===== config.mk =====
export PLATFORM = ihp-sg13g2
export DESIGN_NAME = imgproc_frame_ctrl
export DESIGN_NICKNAME = d
export VERILOG_FILES = /design/src/rtl/imgproc_pkg.sv /design/src/rtl/imgproc_coord_tracker.sv /design/src/rtl/imgproc_frame_ctrl.sv
export SDC_FILE = /design/constraint.sdc
export NUM_CORES = 1
export LEC_CHECK = 0
export ABC_CLOCK_PERIOD_IN_PS = 2800
export BUFFER_PORTS_ARGS = -buffer_cell sg13g2_buf_2
export CORE_MARGIN = 20
export CORE_UTILIZATION = 45
export CTS_CLUSTER_DIAMETER = 50
export CTS_CLUSTER_SIZE = 5
export DETAILED_ROUTE_END_ITERATION = 6
export HOLD_SLACK_MARGIN = 0.12
export PLACE_DENSITY = 0.69
export SETUP_SLACK_MARGIN = 0.02
export SLEW_MARGIN = 20
export SYNTH_ARGS = -nofsm -noshare
export SYNTH_HDL_FRONTEND = slang
export SYNTH_SLANG_ARGS = --single-unit

===== constraint.sdc =====
create_clock -name iCLK -period 2.8 [get_ports iCLK]
set_clock_uncertainty 0.15 [all_clocks]
set_input_delay 0 -clock iCLK [delete_from_list [all_inputs] [get_ports iCLK]]
set_output_delay 0 -clock iCLK [all_outputs]
set_load 0.02 [all_outputs]

===== src/rtl/imgproc_pkg.sv =====
// Shared types and constants for the IMGPROC frame controller.
package imgproc_pkg;

    localparam int COORD_W = 11;

    typedef enum logic [1:0] {
        MODE_RAW     = 2'd0,
        MODE_GRAY    = 2'd1,
        MODE_SOBEL_H = 2'd2,
        MODE_SOBEL_V = 2'd3
    } mode_t;

    typedef enum logic [1:0] {
        IDLE   = 2'd0,
        ACTIVE = 2'd1,
        DRAIN  = 2'd2
    } ctrl_state_t;

    // True for the raster origin, the only pixel that may open a frame.
    function automatic logic isOrigin(input logic [COORD_W-1:0] x,
                                      input logic [COORD_W-1:0] y);
        return (x == '0) && (y == '0);
    endfunction

endpackage


===== src/rtl/imgproc_coord_tracker.sv =====
// Expected raster coordinate for the frame controller. load primes the
// counter with the pixel after the origin; advance steps it in raster order.
module imgproc_coord_tracker
    import imgproc_pkg::*;
#(
    parameter int FRAME_W = 640,
    parameter int FRAME_H = 480
) (
    input  logic               iCLK,
    input  logic               iRST,
    input  logic               clr,
    input  logic               load,
    input  logic               advance,
    input  logic [COORD_W-1:0] x,
    input  logic [COORD_W-1:0] y,
    output logic               match,
    output logic               lastInLine,
    output logic               lastInFrame
);

    localparam logic [COORD_W-1:0] LAST_X = COORD_W'(FRAME_W - 1);
    localparam logic [COORD_W-1:0] LAST_Y = COORD_W'(FRAME_H - 1);

    logic [COORD_W-1:0] expX;
    logic [COORD_W-1:0] expY;

    assign match       = (x == expX) && (y == expY);
    assign lastInLine  = (expX == LAST_X);
    assign lastInFrame = lastInLine && (expY == LAST_Y);

    // Expected-coordinate counter; out-of-frame coordinates can never match.
    always_ff @(posedge iCLK or negedge iRST) begin
        if (!iRST) begin
            expX <= '0;
            expY <= '0;
        end else if (clr) begin
            expX <= '0;
            expY <= '0;
        end else if (load) begin
            expX <= COORD_W'(1);
            expY <= '0;
        end else if (advance) begin
            if (lastInLine) begin
                expX <= '0;
                expY <= lastInFrame ? '0 : expY + 1'b1;
            end else begin
                expX <= expX + 1'b1;
            end
        end
    end

endmodule


===== src/rtl/imgproc_frame_ctrl.sv =====
// Frame-level sequencer for the IMGPROC datapath: raster tracking, sequence
// error detection and frame-boundary mode switching after a pipeline drain.
// Optional macro IMGPROC_CTRL_STATS_EN adds a per-frame pixel counter on
// oPIX_CNT; without it oPIX_CNT is tied to zero.
module imgproc_frame_ctrl
    import imgproc_pkg::*;
#(
    parameter int FRAME_W    = 640,
    parameter int FRAME_H    = 480,
    parameter int PIPE_DEPTH = 4,    // must be at least 1
    parameter int CNT_W      = 16
) (
    input  logic               iCLK,
    input  logic               iRST,
    input  logic               iDVAL,
    input  logic [COORD_W-1:0] iX_Cont,
    input  logic [COORD_W-1:0] iY_Cont,
    input  logic [1:0]         iMODE_REQ,
    input  logic               iMODE_REQ_VLD,
    output logic [1:0]         oMODE,
    output logic               oMODE_PEND,
    output logic               oFRAME_START,
    output logic               oLINE_START,
    output logic               oFRAME_END,
    output logic               oFLUSH,
    output logic               oBUSY,
    output logic               oSEQ_ERR,
    output logic [CNT_W-1:0]   oERR_CNT,
    output logic [CNT_W-1:0]   oFRAME_CNT,
    output logic [21:0]        oPIX_CNT
);

    localparam int DRAIN_W = (PIPE_DEPTH < 2) ? 1 : $clog2(PIPE_DEPTH + 1);

    ctrl_state_t        state, stateNext;
    logic               origin;
    logic               trkMatch, trkLastInLine, trkLastInFrame;
    logic               trkLoad, trkAdv, trkClr;
    logic               lineWrapped;
    logic               fsNext, lsNext, feNext, seNext;
    logic               applyMode;
    logic [DRAIN_W-1:0] drainCnt;
    mode_t              modeQ, pendMode;
    logic               modePend;
    logic               fsQ, lsQ, feQ, seQ, flushQ, busyQ;
    logic [CNT_W-1:0]   errCntQ, frameCntQ;

    assign origin = iDVAL && isOrigin(iX_Cont, iY_Cont);

    imgproc_coord_tracker #(
        .FRAME_W (FRAME_W),
        .FRAME_H (FRAME_H)
    ) uTracker (
        .iCLK        (iCLK),
        .iRST        (iRST),
        .clr         (trkClr),
        .load        (trkLoad),
        .advance     (trkAdv),
        .x           (iX_Cont),
        .y           (iY_Cont),
        .match       (trkMatch),
        .lastInLine  (trkLastInLine),
        .lastInFrame (trkLastInFrame)
    );

    // State register.
    always_ff @(posedge iCLK or negedge iRST) begin
        if (!iRST) state <= IDLE;
        else       state <= stateNext;
    end

    // Next state, event pulses and tracker/mode controls.
    always_comb begin
        stateNext = state;
        trkLoad   = 1'b0;
        trkAdv    = 1'b0;
        trkClr    = 1'b0;
        fsNext    = 1'b0;
        lsNext    = 1'b0;
        feNext    = 1'b0;
        seNext    = 1'b0;
        applyMode = 1'b0;
        case (state)
            IDLE: begin
                applyMode = 1'b1;
                if (origin) begin
                    stateNext = ACTIVE;
                    trkLoad   = 1'b1;
                    fsNext    = 1'b1;
                    lsNext    = 1'b1;
                end
            end
            ACTIVE: begin
                if (iDVAL) begin
                    if (trkMatch) begin
                        trkAdv = 1'b1;
                        lsNext = lineWrapped;
                        if (trkLastInFrame) begin
                            feNext    = 1'b1;
                            stateNext = DRAIN;
                        end
                    end else begin
                        seNext = 1'b1;
                        if (origin) begin
                            // A fresh origin resynchronises without leaving ACTIVE.
                            trkLoad = 1'b1;
                            fsNext  = 1'b1;
                            lsNext  = 1'b1;
                        end else begin
                            stateNext = IDLE;
                            trkClr    = 1'b1;
                        end
                    end
                end
            end
            DRAIN: begin
                if (origin) begin
                    // Next frame already arriving: cut the drain short.
                    applyMode = 1'b1;
                    stateNext = ACTIVE;
                    trkLoad   = 1'b1;
                    fsNext    = 1'b1;
                    lsNext    = 1'b1;
                end else if (drainCnt == DRAIN_W'(1)) begin
                    applyMode = 1'b1;
                    stateNext = IDLE;
                end
            end
            default: stateNext = IDLE;
        endcase
    end

    // Remembers that the last accepted pixel closed a line, so the next
    // matching pixel opens one.
    always_ff @(posedge iCLK or negedge iRST) begin
        if (!iRST)                  lineWrapped <= 1'b0;
        else if (trkLoad || trkClr) lineWrapped <= 1'b0;
        else if (trkAdv)            lineWrapped <= trkLastInLine;
    end

    // Drain counter: loaded at frame end, counts down while draining.
    always_ff @(posedge iCLK or negedge iRST) begin
        if (!iRST)
            drainCnt <= '0;
        else if (feNext)
            drainCnt <= DRAIN_W'(PIPE_DEPTH);
        else if (state == DRAIN && drainCnt != '0)
            drainCnt <= drainCnt - 1'b1;
    end

    // Mode request latch and boundary apply; a request on the apply edge
    // stays pending instead of being dropped.
    always_ff @(posedge iCLK or negedge iRST) begin
        if (!iRST) begin
            modeQ    <= MODE_RAW;
            pendMode <= MODE_RAW;
            modePend <= 1'b0;
        end else begin
            if (applyMode && modePend)
                modeQ <= pendMode;
            if (iMODE_REQ_VLD) begin
                pendMode <= mode_t'(iMODE_REQ);
                modePend <= 1'b1;
            end else if (applyMode) begin
                modePend <= 1'b0;
            end
        end
    end

    // Registered pulses, status flags and counters.
    always_ff @(posedge iCLK or negedge iRST) begin
        if (!iRST) begin
            fsQ       <= 1'b0;
            lsQ       <= 1'b0;
            feQ       <= 1'b0;
            seQ       <= 1'b0;
            flushQ    <= 1'b0;
            busyQ     <= 1'b0;
            errCntQ   <= '0;
            frameCntQ <= '0;
        end else begin
            fsQ    <= fsNext;
            lsQ    <= lsNext;
            feQ    <= feNext;
            seQ    <= seNext;
            flushQ <= (stateNext == DRAIN);
            busyQ  <= (stateNext != IDLE);
            if (feNext)
                frameCntQ <= frameCntQ + 1'b1;
            if (seNext && errCntQ != '1)
                errCntQ <= errCntQ + 1'b1;
        end
    end

`ifdef IMGPROC_CTRL_STATS_EN
    logic [21:0] pixAcc, pixLast;

    // Pixels accepted in the current frame; total latched at frame end.
    always_ff @(posedge iCLK or negedge iRST) begin
        if (!iRST) begin
            pixAcc  <= '0;
            pixLast <= '0;
        end else begin
            if (fsNext)      pixAcc <= 22'd1;
            else if (seNext) pixAcc <= '0;
            else if (trkAdv) pixAcc <= pixAcc + 1'b1;
            if (feNext)      pixLast <= pixAcc + 1'b1;
        end
    end

    assign oPIX_CNT = pixLast;
`else
    assign oPIX_CNT = '0;
`endif

    assign oMODE        = modeQ;
    assign oMODE_PEND   = modePend;
    assign oFRAME_START = fsQ;
    assign oLINE_START  = lsQ;
    assign oFRAME_END   = feQ;
    assign oFLUSH       = flushQ;
    assign oBUSY        = busyQ;
    assign oSEQ_ERR     = seQ;
    assign oERR_CNT     = errCntQ;
    assign oFRAME_CNT   = frameCntQ;

endmodule


==> Yosys cells after proc, flatten, opt, wreduce, memory -nomap -nowiden <==
Cells that the tools add are included.
{ "word_totals": {"reg_bits": 71, "output_inout_bits": 63, "elab_cells": 97} }
{ "op_classes": {"add_sub_neg": 5, "n_eq_ne": 9, "reduce_logical": 20, "n_mux": 47} }
{ "op_table": {"columns": ["op", "count"], "rows": [
  ["two-way mux 11 bit", 9],
  ["adder 16 x 1 -> 16 bit, second input constant", 2],
  ["two-way mux 1 bit", 25],
  ["adder 11 x 1 -> 11 bit, second input constant", 2],
  ["equality test 11 bit", 2],
  ["zero test 11 bit", 2],
  ["inequality test 16 bit, second input constant", 1],
  ["two-way mux 2 bit", 7],
  ["equality test 11 x 10 -> 1 bit, second input constant", 1],
  ["equality test 11 x 9 -> 1 bit, second input constant", 1],
  ["nonzero test 3 bit", 3],
  ["nonzero test 2 bit", 4],
  ["logical AND 1 bit", 7],
  ["two-way mux 3 bit", 2],
  ["one-hot mux 1 bit (2 select lines)", 3],
  ["one-hot mux 2 bit (3 select lines)", 1],
  ["equality test 2 bit, second input constant", 2],
  ["equality test 3 x 1 -> 1 bit, second input constant", 1],
  ["subtractor 3 x 1 -> 3 bit, second input constant", 1],
  ["equality test 2 x 1 -> 1 bit, second input constant", 1],
  ["zero test 2 bit", 1],
  ["AND reduction 2 bit", 1],
  ["OR reduction 2 bit", 1],
  ["logical OR 1 bit", 1]
]} }

==> Longest topological paths before layout <==
Gate-level depths: netlist of the first run.
{ "logic_depth": {"ltp_word": 9, "depth_mapped": 8} }

==> Hierarchy <==
From an unflattened synthesis of the first run, not the netlist that was laid out.
{ "hier_totals": {"hier_cells": 365, "hier_area_um2": 6482.8} }
{ "modules_own_cells": {"columns": ["mod", "area_each_um2", "cells_per_inst", "n_inst"], "rows": [
  ["imgproc_frame_ctrl", 4022.5, 214, 1],
  ["imgproc_coord_tracker", 2460.3, 151, 1]
]} }

==> Worst setup path after synthesis of the first run <==
Ideal clock, no wire load.
{ "synth_timing": {"path_type": "flip-flop to flip-flop", "from": "reg uTracker.expX[0]", "to": "reg frameCntQ[6], in the netlist oFRAME_CNT[6]", "setup_time_ns": 0.125, "period_less_slack_ns": 1.648, "arrival_ns": 1.373, "path_stages_with_launch": 8, "path_slack_ns": 1.152, "path_cell_list": "dfrbpq_1 -> and4_1 -> and4_1 -> buf_8 -> nand4_1 -> nor4_2 -> nand3_1 -> xnor2_1"} }
{ "synth_between": {"elab_chain_len": 6} }
{ "synth_lines": {"columns": ["item", "line_no", "text"], "rows": [
  ["start, declared", "imgproc_coord_tracker.sv:24", "logic [COORD_W-1:0] expX;"],
  ["start signal, assigned", "imgproc_coord_tracker.sv:47", "expX <= expX + 1'b1;"],
  ["equality test 11 x 10 -> 1 bit", "imgproc_coord_tracker.sv:28", "assign lastInLine = (expX == LAST_X);"],
  ["logical AND 1 bit", "imgproc_coord_tracker.sv:29", "assign lastInFrame = lastInLine && (expY == LAST_Y);"],
  ["two-way mux 1 bit", "imgproc_frame_ctrl.sv:98", "if (trkLastInFrame) begin"],
  ["two-way mux 1 bit *", "imgproc_frame_ctrl.sv:95", "if (trkMatch) begin"],
  ["two-way mux 1 bit *", "imgproc_frame_ctrl.sv:94", "if (iDVAL) begin"],
  ["two-way mux 1 bit *", "imgproc_frame_ctrl.sv:83", "case (state)"],
  ["end signal, assigned", "imgproc_frame_ctrl.sv:189", "frameCntQ <= frameCntQ + 1'b1;"],
  ["end, declared", "imgproc_frame_ctrl.sv:46", "logic [CNT_W-1:0] errCntQ, frameCntQ;"]
]} }
Mark *: on every way between the ends. The rest lies on a longest branch, timed or not.
A chain may end at the register's enable or synchronous reset.

==> Worst setup path after layout of the first run <==
{ "layout_timing": {"from": "reg uTracker.expY[0]", "to": "reg uTracker.expX[0]"} }
{ "layout_between": {"elab_chain_len": 7} }
{ "layout_lines": {"columns": ["item", "line_no", "text"], "rows": [
  ["start, declared", "imgproc_coord_tracker.sv:25", "logic [COORD_W-1:0] expY;"],
  ["start signal, assigned", "imgproc_coord_tracker.sv:45", "expY <= lastInFrame ? '0 : expY + 1'b1;"],
  ["equality test 11 bit *", "imgproc_coord_tracker.sv:27", "assign match = (x == expX) && (y == expY);"],
  ["logical AND 1 bit *", "imgproc_coord_tracker.sv:27", null],
  ["two-way mux 1 bit", "imgproc_frame_ctrl.sv:95", null],
  ["two-way mux 1 bit", "imgproc_frame_ctrl.sv:94", null],
  ["one-hot mux 1 bit (2 select lines)", "imgproc_frame_ctrl.sv:83", null],
  ["two-way mux 11 bit", "imgproc_coord_tracker.sv:39", "end else if (load) begin"],
  ["two-way mux 11 bit", "imgproc_coord_tracker.sv:36", "end else if (clr) begin"]
]} }
Marked as above.

==> results of run 1 <==
==> stage by stage <==
step	instance area [µm²]	cells	hold WS [ns]	utilization (%)
global route	8670	547	0.151	58.1
global placement	7580	481	0.0341	50.8
finish	8670	547	0.128	58.1
detailed placement	7580	481	0.0352	50.8
floorplan	7050	423	-0.0699	-
CTS	8660	547	0.134	58.1
==> metal layers <==
metal / vias to the layer above / GRT usage (%) / routed length [µm]
Metal2: 1453 / 19.7 / 7720
Metal5: - / 0 / 0
Metal1: 1692 / - / -
Metal3: 99 / 10.7 / 5900
Metal4: 0 / 0 / 554
==> worst reg2reg max path, stage delays in order (launching register included) <==
cell	delay [ns]
dfrbpq_1	0.29
xor2_1	0.12
nor4_1	0.21
dlygate4sd3_1	0.44
nand4_1	0.24
buf_2	0.17
buf_1	0.17
nor4_2	0.17
a22oi_1	0.10
dlygate4sd3_1	0.41
o21ai_1	0.09
==> worst max path at each step <==
stage,start,to,slack (ns)
final,uTracker.expY[0],uTracker.expX[0],0.11
after global routing,uTracker.expY[0],uTracker.expX[0],0.01
after CTS,uTracker.expY[0],oFRAME_CNT[10],0.09
after detailed placement,uTracker.expY[0],uTracker.expY[6],0.67
after global placement,uTracker.expY[0],uTracker.expY[6],0.74
after floorplan,uTracker.expX[0],oFRAME_CNT[6],1.15
==> registers in the layout, indices dropped and copies added (netlist names), 2 cells and up <==
signal,flops
pendMode,2
oMODE,2
oERR_CNT,16
oFRAME_CNT,16
drainCnt,3
uTracker.expY,11
uTracker.expX,11
==> Yosys cell counts <==
cell type   n
a21o_1      5
a21oi_1    10
a221oi_1    2
a22oi_1     5
and2_1      9
and3_1      6
and4_1      8
buf_1      31
buf_2       2
buf_8       1
dfrbpq_1   70
inv_1      20
mux2_1      6
nand2_1    28
nand2b_1   11
nand3_1    15
nand4_1    20
nor2_1     27
nor2_2      1
nor3_1     11
nor3_2      2
nor4_1     24
nor4_2      4
o21ai_1    11
or2_1       3
or3_1       2
tielo       1
xnor2_1    43
xor2_1     24
==> power breakdown <==
group	total [mW]	switching (mW)	internal (mW)
clock	0.717	0.276	0.441
sequential	1.37	0.0113	1.35
combinational	0.106	0.0558	0.0504
==> area by class of cell <==
class / count / area [µm²] / share of cell area (%)
tie cells: 22 / 160 / 1.84
repair buffers: 131 / 1420 / 16.4
flip-flops and latches: 70 / 3430 / 39.6
inverters: 20 / 109 / 1.26
multi-input cells: 277 / 3100 / 35.8
clock inverters: 10 / 54.4 / 0.628
clock buffers: 17 / 392 / 4.52
==> timing repair <==
item / in CTS / in global routing
setup buffers: 0 / 1
hold endpoints to repair: 70 / 0
hold buffers: 39 / 0
setup endpoints to repair: 0 / 6
resized for setup: 0 / 1
==> kinds of logic after synthesis <==
family / count (synthesis)
simple gates: 171
flops: 70
buf+inv: 54
mux: 6
xor+xnor: 67
other cells: 1
compound gates: 33
==> results.json, run 1 <==
{
  "status": "finished, violations left",
  "violations": "fanout limit",
  "tns_ns": 0,
  "reg2reg_to": "uTracker.expX[0]",
  "synth_area_leaders": "dfrbpq_1 (50%), xnor2_1 (9.0%), xor2_1 (5.0%)",
  "fin_ws_ns": 0.114,
  "vdd.ir_drop.worst_uv": 6920,
  "timing.hold.worst_endpoint": "oFRAME_CNT[15]",
  "rr_worst_depth": 10,
  "setup_viol": 0,
  "ys_warn_count": 1,
  "wl_mm": 14.2,
  "via_per_inst": 5.93,
  "synth-compound-area-share_pct": 4.89,
  "synthSimpleGateAreaFrac_pct": 24.2,
  "p_leak_nw": 446,
  "p_total_mw": 2.19,
  "synth_cell_type_count": 29,
  "max_freq_ghz": 0.372,
  "cpMostUsedCell": "dlygate4sd3_1",
  "grt.overflow.total": 0,
  "ys_seq_area_share_pct": 49.7,
  "hpwl_mm": 10.7,
  "pin_count": 91,
  "insertion_delay_ns": 0.33,
  "cts_tree": "built",
  "synth_area_leader_cell": "dfrbpq_1",
  "synth_mux_area_share_pct": 1.58,
  "drv_cap": 0,
  "syn_area_um2": 6900,
  "grt_pass1_wl_mm": 22.0,
  "crit_chain": "xor2_1, nor4_1, dlygate4sd3_1, nand4_1, buf_2, buf_1, nor4_2, a22oi_1, dlygate4sd3_1, o21ai_1",
  "cts_htree_levels": 4,
  "track_usage_pct": 7.31,
  "final_common_cell": "dfrbpq_1",
  "drc": 0,
  "worst_ep_required_time_ns": 2.85,
  "antenna_found_initial": 0,
  "drv_fanout": 1,
  "crit_slowest_cell": "dlygate4sd3_1",
  "die_h_um": 164,
  "place_congestion": 0.523,
  "holdPathStages": 1,
  "cts_buffers": 17,
  "p_per_area_nw_per_um2": 253,
  "num_rows": 32,
  "die-width_um": 164,
  "crit_fanout": 8,
  "cts_root_buf": "buf_4",
  "critPathMaxStageDelay_ns": 0.44,
  "cp_num_buf_inv": 4,
  "hold_path.startpoint": "oFRAME_CNT[15]",
  "synth_area_per_cell_um2": 17.2,
  "cp-end-kind": "flop",
  "grt_pass1_vias": 3301,
  "synth_xor_area_share_pct": 14.1,
  "final_cell_mix": "dfrbpq_1 (70), buf_2 (69), xnor2_1 (43)",
  "clock_path_buffers": 2,
  "die_area_um2": 26800,
  "cp.depth": 10,
  "synth_cells": 402,
  "layout_min_cycle_time_ns": 2.69,
  "slew_violations": 0,
  "drtPass1Iterations": 4,
  "ant_nets": 0,
  "hold_viol": 0,
  "coreArea_um2": 14900,
  "dr.first_iter.drc_count": 132,
  "num_vias": 3244,
  "diodes": 0,
  "r2r_start": "uTracker.expY[0]",
  "fin_crit_sh_pct": 95.9,
  "tapCellCount": 0,
  "wl_per_cell_um": 25.9,
  "area_growth_pct": 25.6,
  "grt_max_degree": 17,
  "initial_core_util_pct": 46.3,
  "n_fill_cell": 785,
  "drive_above_1_share_pct": 17.2,
  "crit_type": "flop to flop",
  "cp_top_family": "buffers and inverters",
  "clkTransAtPathRegs_ns": 0.03,
  "hold_class": "flop to flop",
  "nets": 567,
  "worst_pin_slew_ns": 0.441,
  "crit_path_start_kind": "flop",
  "worstPathArrival_ns": 2.74,
  "synth_seq_cells": 70,
  "rsz0062_at_grt": "yes",
  "synth_comb_area_leader": "simple AND/OR/NAND/NOR gates",
  "port_buffers": 68,
  "yosysTopAreaCellShare_pct": 49.7,
  "max_slew_margin_pct": 82.4,
  "dp_slack_ns": 0.669,
  "r2r_slack_ns": 0.11,
  "clkSinkCount": 70
}
(Power assumes the default switching activity.)
==> run 2, diff against run 1 <==
--- a/config.mk
+++ b/config.mk
@@ -8,12 +8,11 @@
 export ABC_CLOCK_PERIOD_IN_PS = 2800
 export BUFFER_PORTS_ARGS = -buffer_cell sg13g2_buf_2
 export CORE_MARGIN = 20
-export CORE_UTILIZATION = 45
+export CORE_UTILIZATION = 40
 export CTS_CLUSTER_DIAMETER = 50
 export CTS_CLUSTER_SIZE = 5
 export DETAILED_ROUTE_END_ITERATION = 6
 export HOLD_SLACK_MARGIN = 0.12
-export PLACE_DENSITY = 0.69
 export SETUP_SLACK_MARGIN = 0.02
 export SLEW_MARGIN = 20
 export SYNTH_ARGS = -nofsm -noshare
==> results.json, run 2 (synthesized netlist as in run 1, its figures left out) <==
{
  "slew_violations": 0,
  "sequentialPowerShare_pct": 62.4,
  "layout.area.seq_um2": 3430,
  "cts.repair.resized": 0,
  "drv_cap": 0,
  "wl_metal4_um": 522,
  "clock_path_buffers": 2,
  "hold_viol": 0,
  "wl_metal2_mm": 7.67,
  "rr_worst_depth": 9,
  "power_switching_mw": 0.346,
  "insertion_delay_ns": 0.33,
  "wl_mm": 14.4,
  "antenna_found_initial": 0,
  "max_freq_ghz": 0.379,
  "clkSinkCount": 70,
  "r2r_slack_ns": 0.16,
  "final_common_cell": "dfrbpq_1",
  "drtPass1Iterations": 4,
  "max_slew_margin_pct": 81.3,
  "cts_htree_levels": 4,
  "worstPathArrival_ns": 2.69,
  "nets": 557,
  "crit_path_start_kind": "flop",
  "dr.first_iter.drc_count": 157,
  "grt_max_degree": 17,
  "crit_start": "uTracker.expY[7]",
  "track_usage_pct": 6.78,
  "hpwl_mm": 11.0,
  "reg2reg_to": "uTracker.expX[0]",
  "worst_ep_required_time_ns": 2.85,
  "grt_pass1_vias": 3300,
  "status": "finished, violations left",
  "crit_fanout": 7,
  "p_leak_nw": 564,
  "p_sw_share_pct": 15.8,
  "drc": 0,
  "initial_core_util_pct": 41.0,
  "cp-end-kind": "flop",
  "drv_fanout": 1,
  "place_congestion": 0.531,
  "diodes": 0,
  "fin_crit_sh_pct": 94.2,
  "final_cell_mix": "dfrbpq_1 (70), buf_2 (68), xnor2_1 (43)",
  "area_growth_pct": 23.5,
  "setup_viol": 0,
  "hold_path.startpoint": "oFRAME_CNT[15]",
  "ant_nets": 0,
  "timing.hold.worst_endpoint": "oFRAME_CNT[15]",
  "multiInputGateArea_um2": 3090,
  "clkPwrFrac_pct": 32.9,
  "r2r_start": "uTracker.expY[7]",
  "post-cts-setup-buffer-count": 0,
  "rsz0062_at_grt": "no",
  "p_total_mw": 2.19,
  "tns_ns": 0,
  "grt_pass1_wl_mm": 22.1,
  "cts_buffers": 17,
  "wl_per_cell_um": 26.8,
  "cts_root_buf": "buf_4",
  "crit_type": "flop to flop",
  "num_rows": 34,
  "clkTransAtPathRegs_ns": 0.03,
  "tapCellCount": 0,
  "die_h_um": 171,
  "holdPathStages": 1,
  "die_area_um2": 29400,
  "power.internal_mw": 1.84,
  "grt.overflow.total": 0,
  "cts_tree": "built",
  "p_per_area_nw_per_um2": 257,
  "layout_min_cycle_time_ns": 2.64,
  "drive_above_1_share_pct": 17.1,
  "port_buffers": 68,
  "via_per_inst": 5.96,
  "vdd.ir_drop.worst_uv": 5360,
  "wl_metal3_mm": 6.19,
  "coreArea_um2": 16800,
  "violations": "fanout limit",
  "worst_pin_slew_ns": 0.469,
  "combPwrFrac_pct": 4.7,
  "hold_class": "flop to flop",
  "die-width_um": 171,
  "num_vias": 3202,
  "pin_count": 91,
  "n_fill_cell": 975
}
## run 2: cell types whose count changed in the layout (fill, tap and decap cells not counted)
cell / change
dlygate4sd3_1: -6
buf_1: -3
buf_2: -1
nor4_1: +1
nor4_2: -1
## run 2: per-layer routing
layer	part of all wire [%]	GRT usage, %
Metal4	3.6	0.189
Metal2	53	17.6
Metal5	0	0
Metal3	43	10.2
## run 2: final cells by class
class / count / area share, %
sequential: 70 / 40.2
clock buffer: 17 / 4.60
multi-input combinational: 277 / 36.2
inverter: 20 / 1.28
timing repair buffer: 121 / 15.2
clock inverter: 10 / 0.638
tie: 22 / 1.87
## run 2: stage by stage
step	utilization [%]	setup slack [ns]	cell area (µm²)	hold slack, ns	instances
after CTS	50.6	0.212	8530	0.133	537
after floorplan	-	1.15	7050	-0.0699	423
after global placement	44.9	0.778	7560	0.0394	478
final	50.6	0.163	8530	0.128	537
after global routing	50.6	0.0213	8530	0.147	537
after detailed placement	44.9	0.722	7560	0.0385	478
## run 2: worst max path at each step
stage,to,cells past startpoint,slack [ns]
after detailed placement,uTracker.expY[0],8,0.72
final,uTracker.expX[0],9,0.16
after CTS,uTracker.expX[0],9,0.21
after global placement,uTracker.expX[2],8,0.78
after floorplan,oFRAME_CNT[6],7,1.15
after global routing,uTracker.expX[0],9,0.02
## run 2: power groups by stage
stage               logic (mW)  clock network, mW  registers (mW)
finish                   0.103              0.720            1.36
global route             0.113              0.776            1.37
CTS                      0.102              0.733            1.36
detailed placement      0.0845                  0            1.38
global placement        0.0836                  0            1.38
floorplan               0.0411                  0            1.38
## run 2: repair_timing
item                                    4_1_cts  5_1_grt
hold buffers                                 32        0
endpoints found under the setup margin        0        0
hold endpoints to repair                     74        0
## run 2: critical path: stages, from the launching register on
cell,delay [ns]
dfrbpq_1,0.26
xor2_1,0.12
nor4_2,0.18
dlygate4sd3_1,0.43
nand2_1,0.10
dlygate4sd3_1,0.43
nor4_1,0.24
a22oi_1,0.10
dlygate4sd3_1,0.41
o21ai_1,0.09
==> run 3, diff against run 2 <==
--- a/config.mk
+++ b/config.mk
@@ -5,7 +5,7 @@
 export SDC_FILE = /design/constraint.sdc
 export NUM_CORES = 1
 export LEC_CHECK = 0
-export ABC_CLOCK_PERIOD_IN_PS = 2800
+export ABC_CLOCK_PERIOD_IN_PS = 3200
 export BUFFER_PORTS_ARGS = -buffer_cell sg13g2_buf_2
 export CORE_MARGIN = 20
 export CORE_UTILIZATION = 40
@@ -14,7 +14,9 @@
 export DETAILED_ROUTE_END_ITERATION = 6
 export HOLD_SLACK_MARGIN = 0.12
 export SETUP_SLACK_MARGIN = 0.02
+export SKIP_LAST_GASP = 1
 export SLEW_MARGIN = 20
 export SYNTH_ARGS = -nofsm -noshare
 export SYNTH_HDL_FRONTEND = slang
 export SYNTH_SLANG_ARGS = --single-unit
+export TNS_END_PERCENT = 50
==> constraint.sdc (replaced) <==
create_clock -name iCLK -period 3.2 [get_ports iCLK]
set_clock_uncertainty 0.15 [all_clocks]
set_input_delay 0 -clock iCLK [delete_from_list [all_inputs] [get_ports iCLK]]
set_output_delay 0 -clock iCLK [all_outputs]
set_load 0.02 [all_outputs]
==> results.json, run 3 (synthesized netlist as in run 1, its figures left out) <==
{
  "cp_top_family": "simple AND/OR/NAND/NOR gates",
  "grt_pass1_vias": 3347,
  "cp_num_buf_inv": 2,
  "via_per_inst": 6.03,
  "hpwl_mm": 10.8,
  "nets": 555,
  "slew_violations": 0,
  "grt_max_degree": 17,
  "cp-end-kind": "flop",
  "status": "finished, violations left",
  "n_fill_cell": 957,
  "drc": 0,
  "combPwrFrac_pct": 4.7,
  "crit_type": "flop to flop",
  "worst_pin_slew_ns": 0.486,
  "dr.first_iter.drc_count": 177,
  "fin_ws_ns": 0.595,
  "hold_buffers": 31,
  "critPathMaxStageDelay_ns": 0.51,
  "max_slew_margin_pct": 80.6,
  "p_per_area_nw_per_um2": 225,
  "wl_mm": 14.0,
  "cts_root_buf": "buf_4",
  "dp_slack_ns": 1.08,
  "grt.overflow.total": 0,
  "insertion_delay_ns": 0.33,
  "cts_tree": "built",
  "crit_chain": "xor2_1, nor4_1, dlygate4sd3_1, nand4_1, dlygate4sd3_1, nor4_2, nand4_1, xnor2_1",
  "power_switching_mw": 0.305,
  "max_freq_ghz": 0.384,
  "sequentialPowerShare_pct": 62.3,
  "violations": "fanout limit",
  "num_rows": 34,
  "setup_viol": 0,
  "cts_buffers": 17,
  "die-width_um": 171,
  "port_buffers": 68,
  "grt_pass1_wl_mm": 21.7,
  "die_area_um2": 29400,
  "ant_nets": 0,
  "worstPathArrival_ns": 2.67,
  "crit_fanout": 8,
  "antenna_found_initial": 0,
  "die_h_um": 171,
  "drv_cap": 0,
  "tapCellCount": 0,
  "pin_count": 91,
  "final_cell_mix": "dfrbpq_1 (70), buf_2 (68), xnor2_1 (43)",
  "drv_fanout": 1,
  "clock_path_buffers": 2,
  "wl_per_cell_um": 26.1,
  "p_leak_nw": 571,
  "p_sw_share_pct": 15.9,
  "clkTransAtPathRegs_ns": 0.03,
  "track_usage_pct": 6.59,
  "coreArea_um2": 16800,
  "rsz0062_at_grt": "no",
  "drive_above_1_share_pct": 17.2,
  "crit_path_start_kind": "flop",
  "diodes": 0,
  "initial_core_util_pct": 41.0,
  "power.internal_mw": 1.61,
  "place_congestion": 0.531,
  "worst_ep_required_time_ns": 3.26,
  "crit_slowest_cell": "dlygate4sd3_1",
  "tns_ns": 0,
  "hold_class": "flop to flop",
  "final_common_cell": "dfrbpq_1",
  "cts_htree_levels": 4,
  "clkPwrFrac_pct": 33.0,
  "area_growth_pct": 23.2,
  "fin_crit_sh_pct": 81.4,
  "vdd.ir_drop.worst_uv": 1400,
  "drtPass1Iterations": 4,
  "num_vias": 3224,
  "clkSinkCount": 70,
  "cts.repair.resized": 0,
  "layout_min_cycle_time_ns": 2.61,
  "hold_viol": 0,
  "post-cts-setup-buffer-count": 0
}
## run 3: path summary, 6_finish.rpt
check,slack [ns],cells past startpoint,end,startpoint
setup reg to reg,0.59,8,oFRAME_CNT[4],uTracker.expX[5]
hold / removal,0.13,1,oFRAME_CNT[15],oFRAME_CNT[15]
max in group asynchronous,2.04,5,uTracker.expX[10],iRST
setup / recovery,0.59,8,oFRAME_CNT[4],uTracker.expX[5]
min in group asynchronous,0.25,3,oERR_CNT[5],iRST
hold reg to reg,0.13,1,oFRAME_CNT[15],oFRAME_CNT[15]
## run 3: power by group through the flow
| stage | Clock, mW | Combinational (mW) | Sequential, mW |
|---|---|---|---|
| after floorplan | 0 | 0.0360 | 1.21 |
| after global placement | 0 | 0.0732 | 1.21 |
| after detailed placement | 0 | 0.0739 | 1.21 |
| after CTS | 0.646 | 0.0889 | 1.19 |
| after global routing | 0.685 | 0.0981 | 1.19 |
| final | 0.633 | 0.0899 | 1.19 |
## run 3: metrics by stage
stage | hold slack [ns] | cells | util [%] | total power [mW] | cell area (µm²)
floorplan | -0.0699 | 423 | - | 1.24 | 7050
finish | 0.128 | 535 | 50.5 | 1.92 | 8500
CTS | 0.131 | 535 | 50.5 | 1.93 | 8500
detailed placement | 0.0424 | 477 | 44.8 | 1.28 | 7550
global route | 0.147 | 535 | 50.5 | 1.98 | 8500
global placement | 0.0394 | 477 | 44.8 | 1.28 | 7550
## run 3: final cells by class
type | instances | area, µm² | area share (%)
Sequential cell | 70 | 3430 | 40.3
Multi-Input combinational cell | 277 | 3090 | 36.3
Clock inverter | 10 | 54.4 | 0.640
Inverter | 20 | 109 | 1.28
Tie cell | 22 | 160 | 1.88
Clock buffer | 17 | 392 | 4.61
Timing Repair Buffer | 119 | 1270 | 14.9
## run 3: metal layers
layer	vias up	routed length [µm]	share of wire, %	global-route usage, %
Metal1	1673	-	-	-
Metal2	1488	7280	52	16.4
Metal3	63	6350	45	10.6
Metal4	0	360	2.6	0
Metal5	-	0	0	0
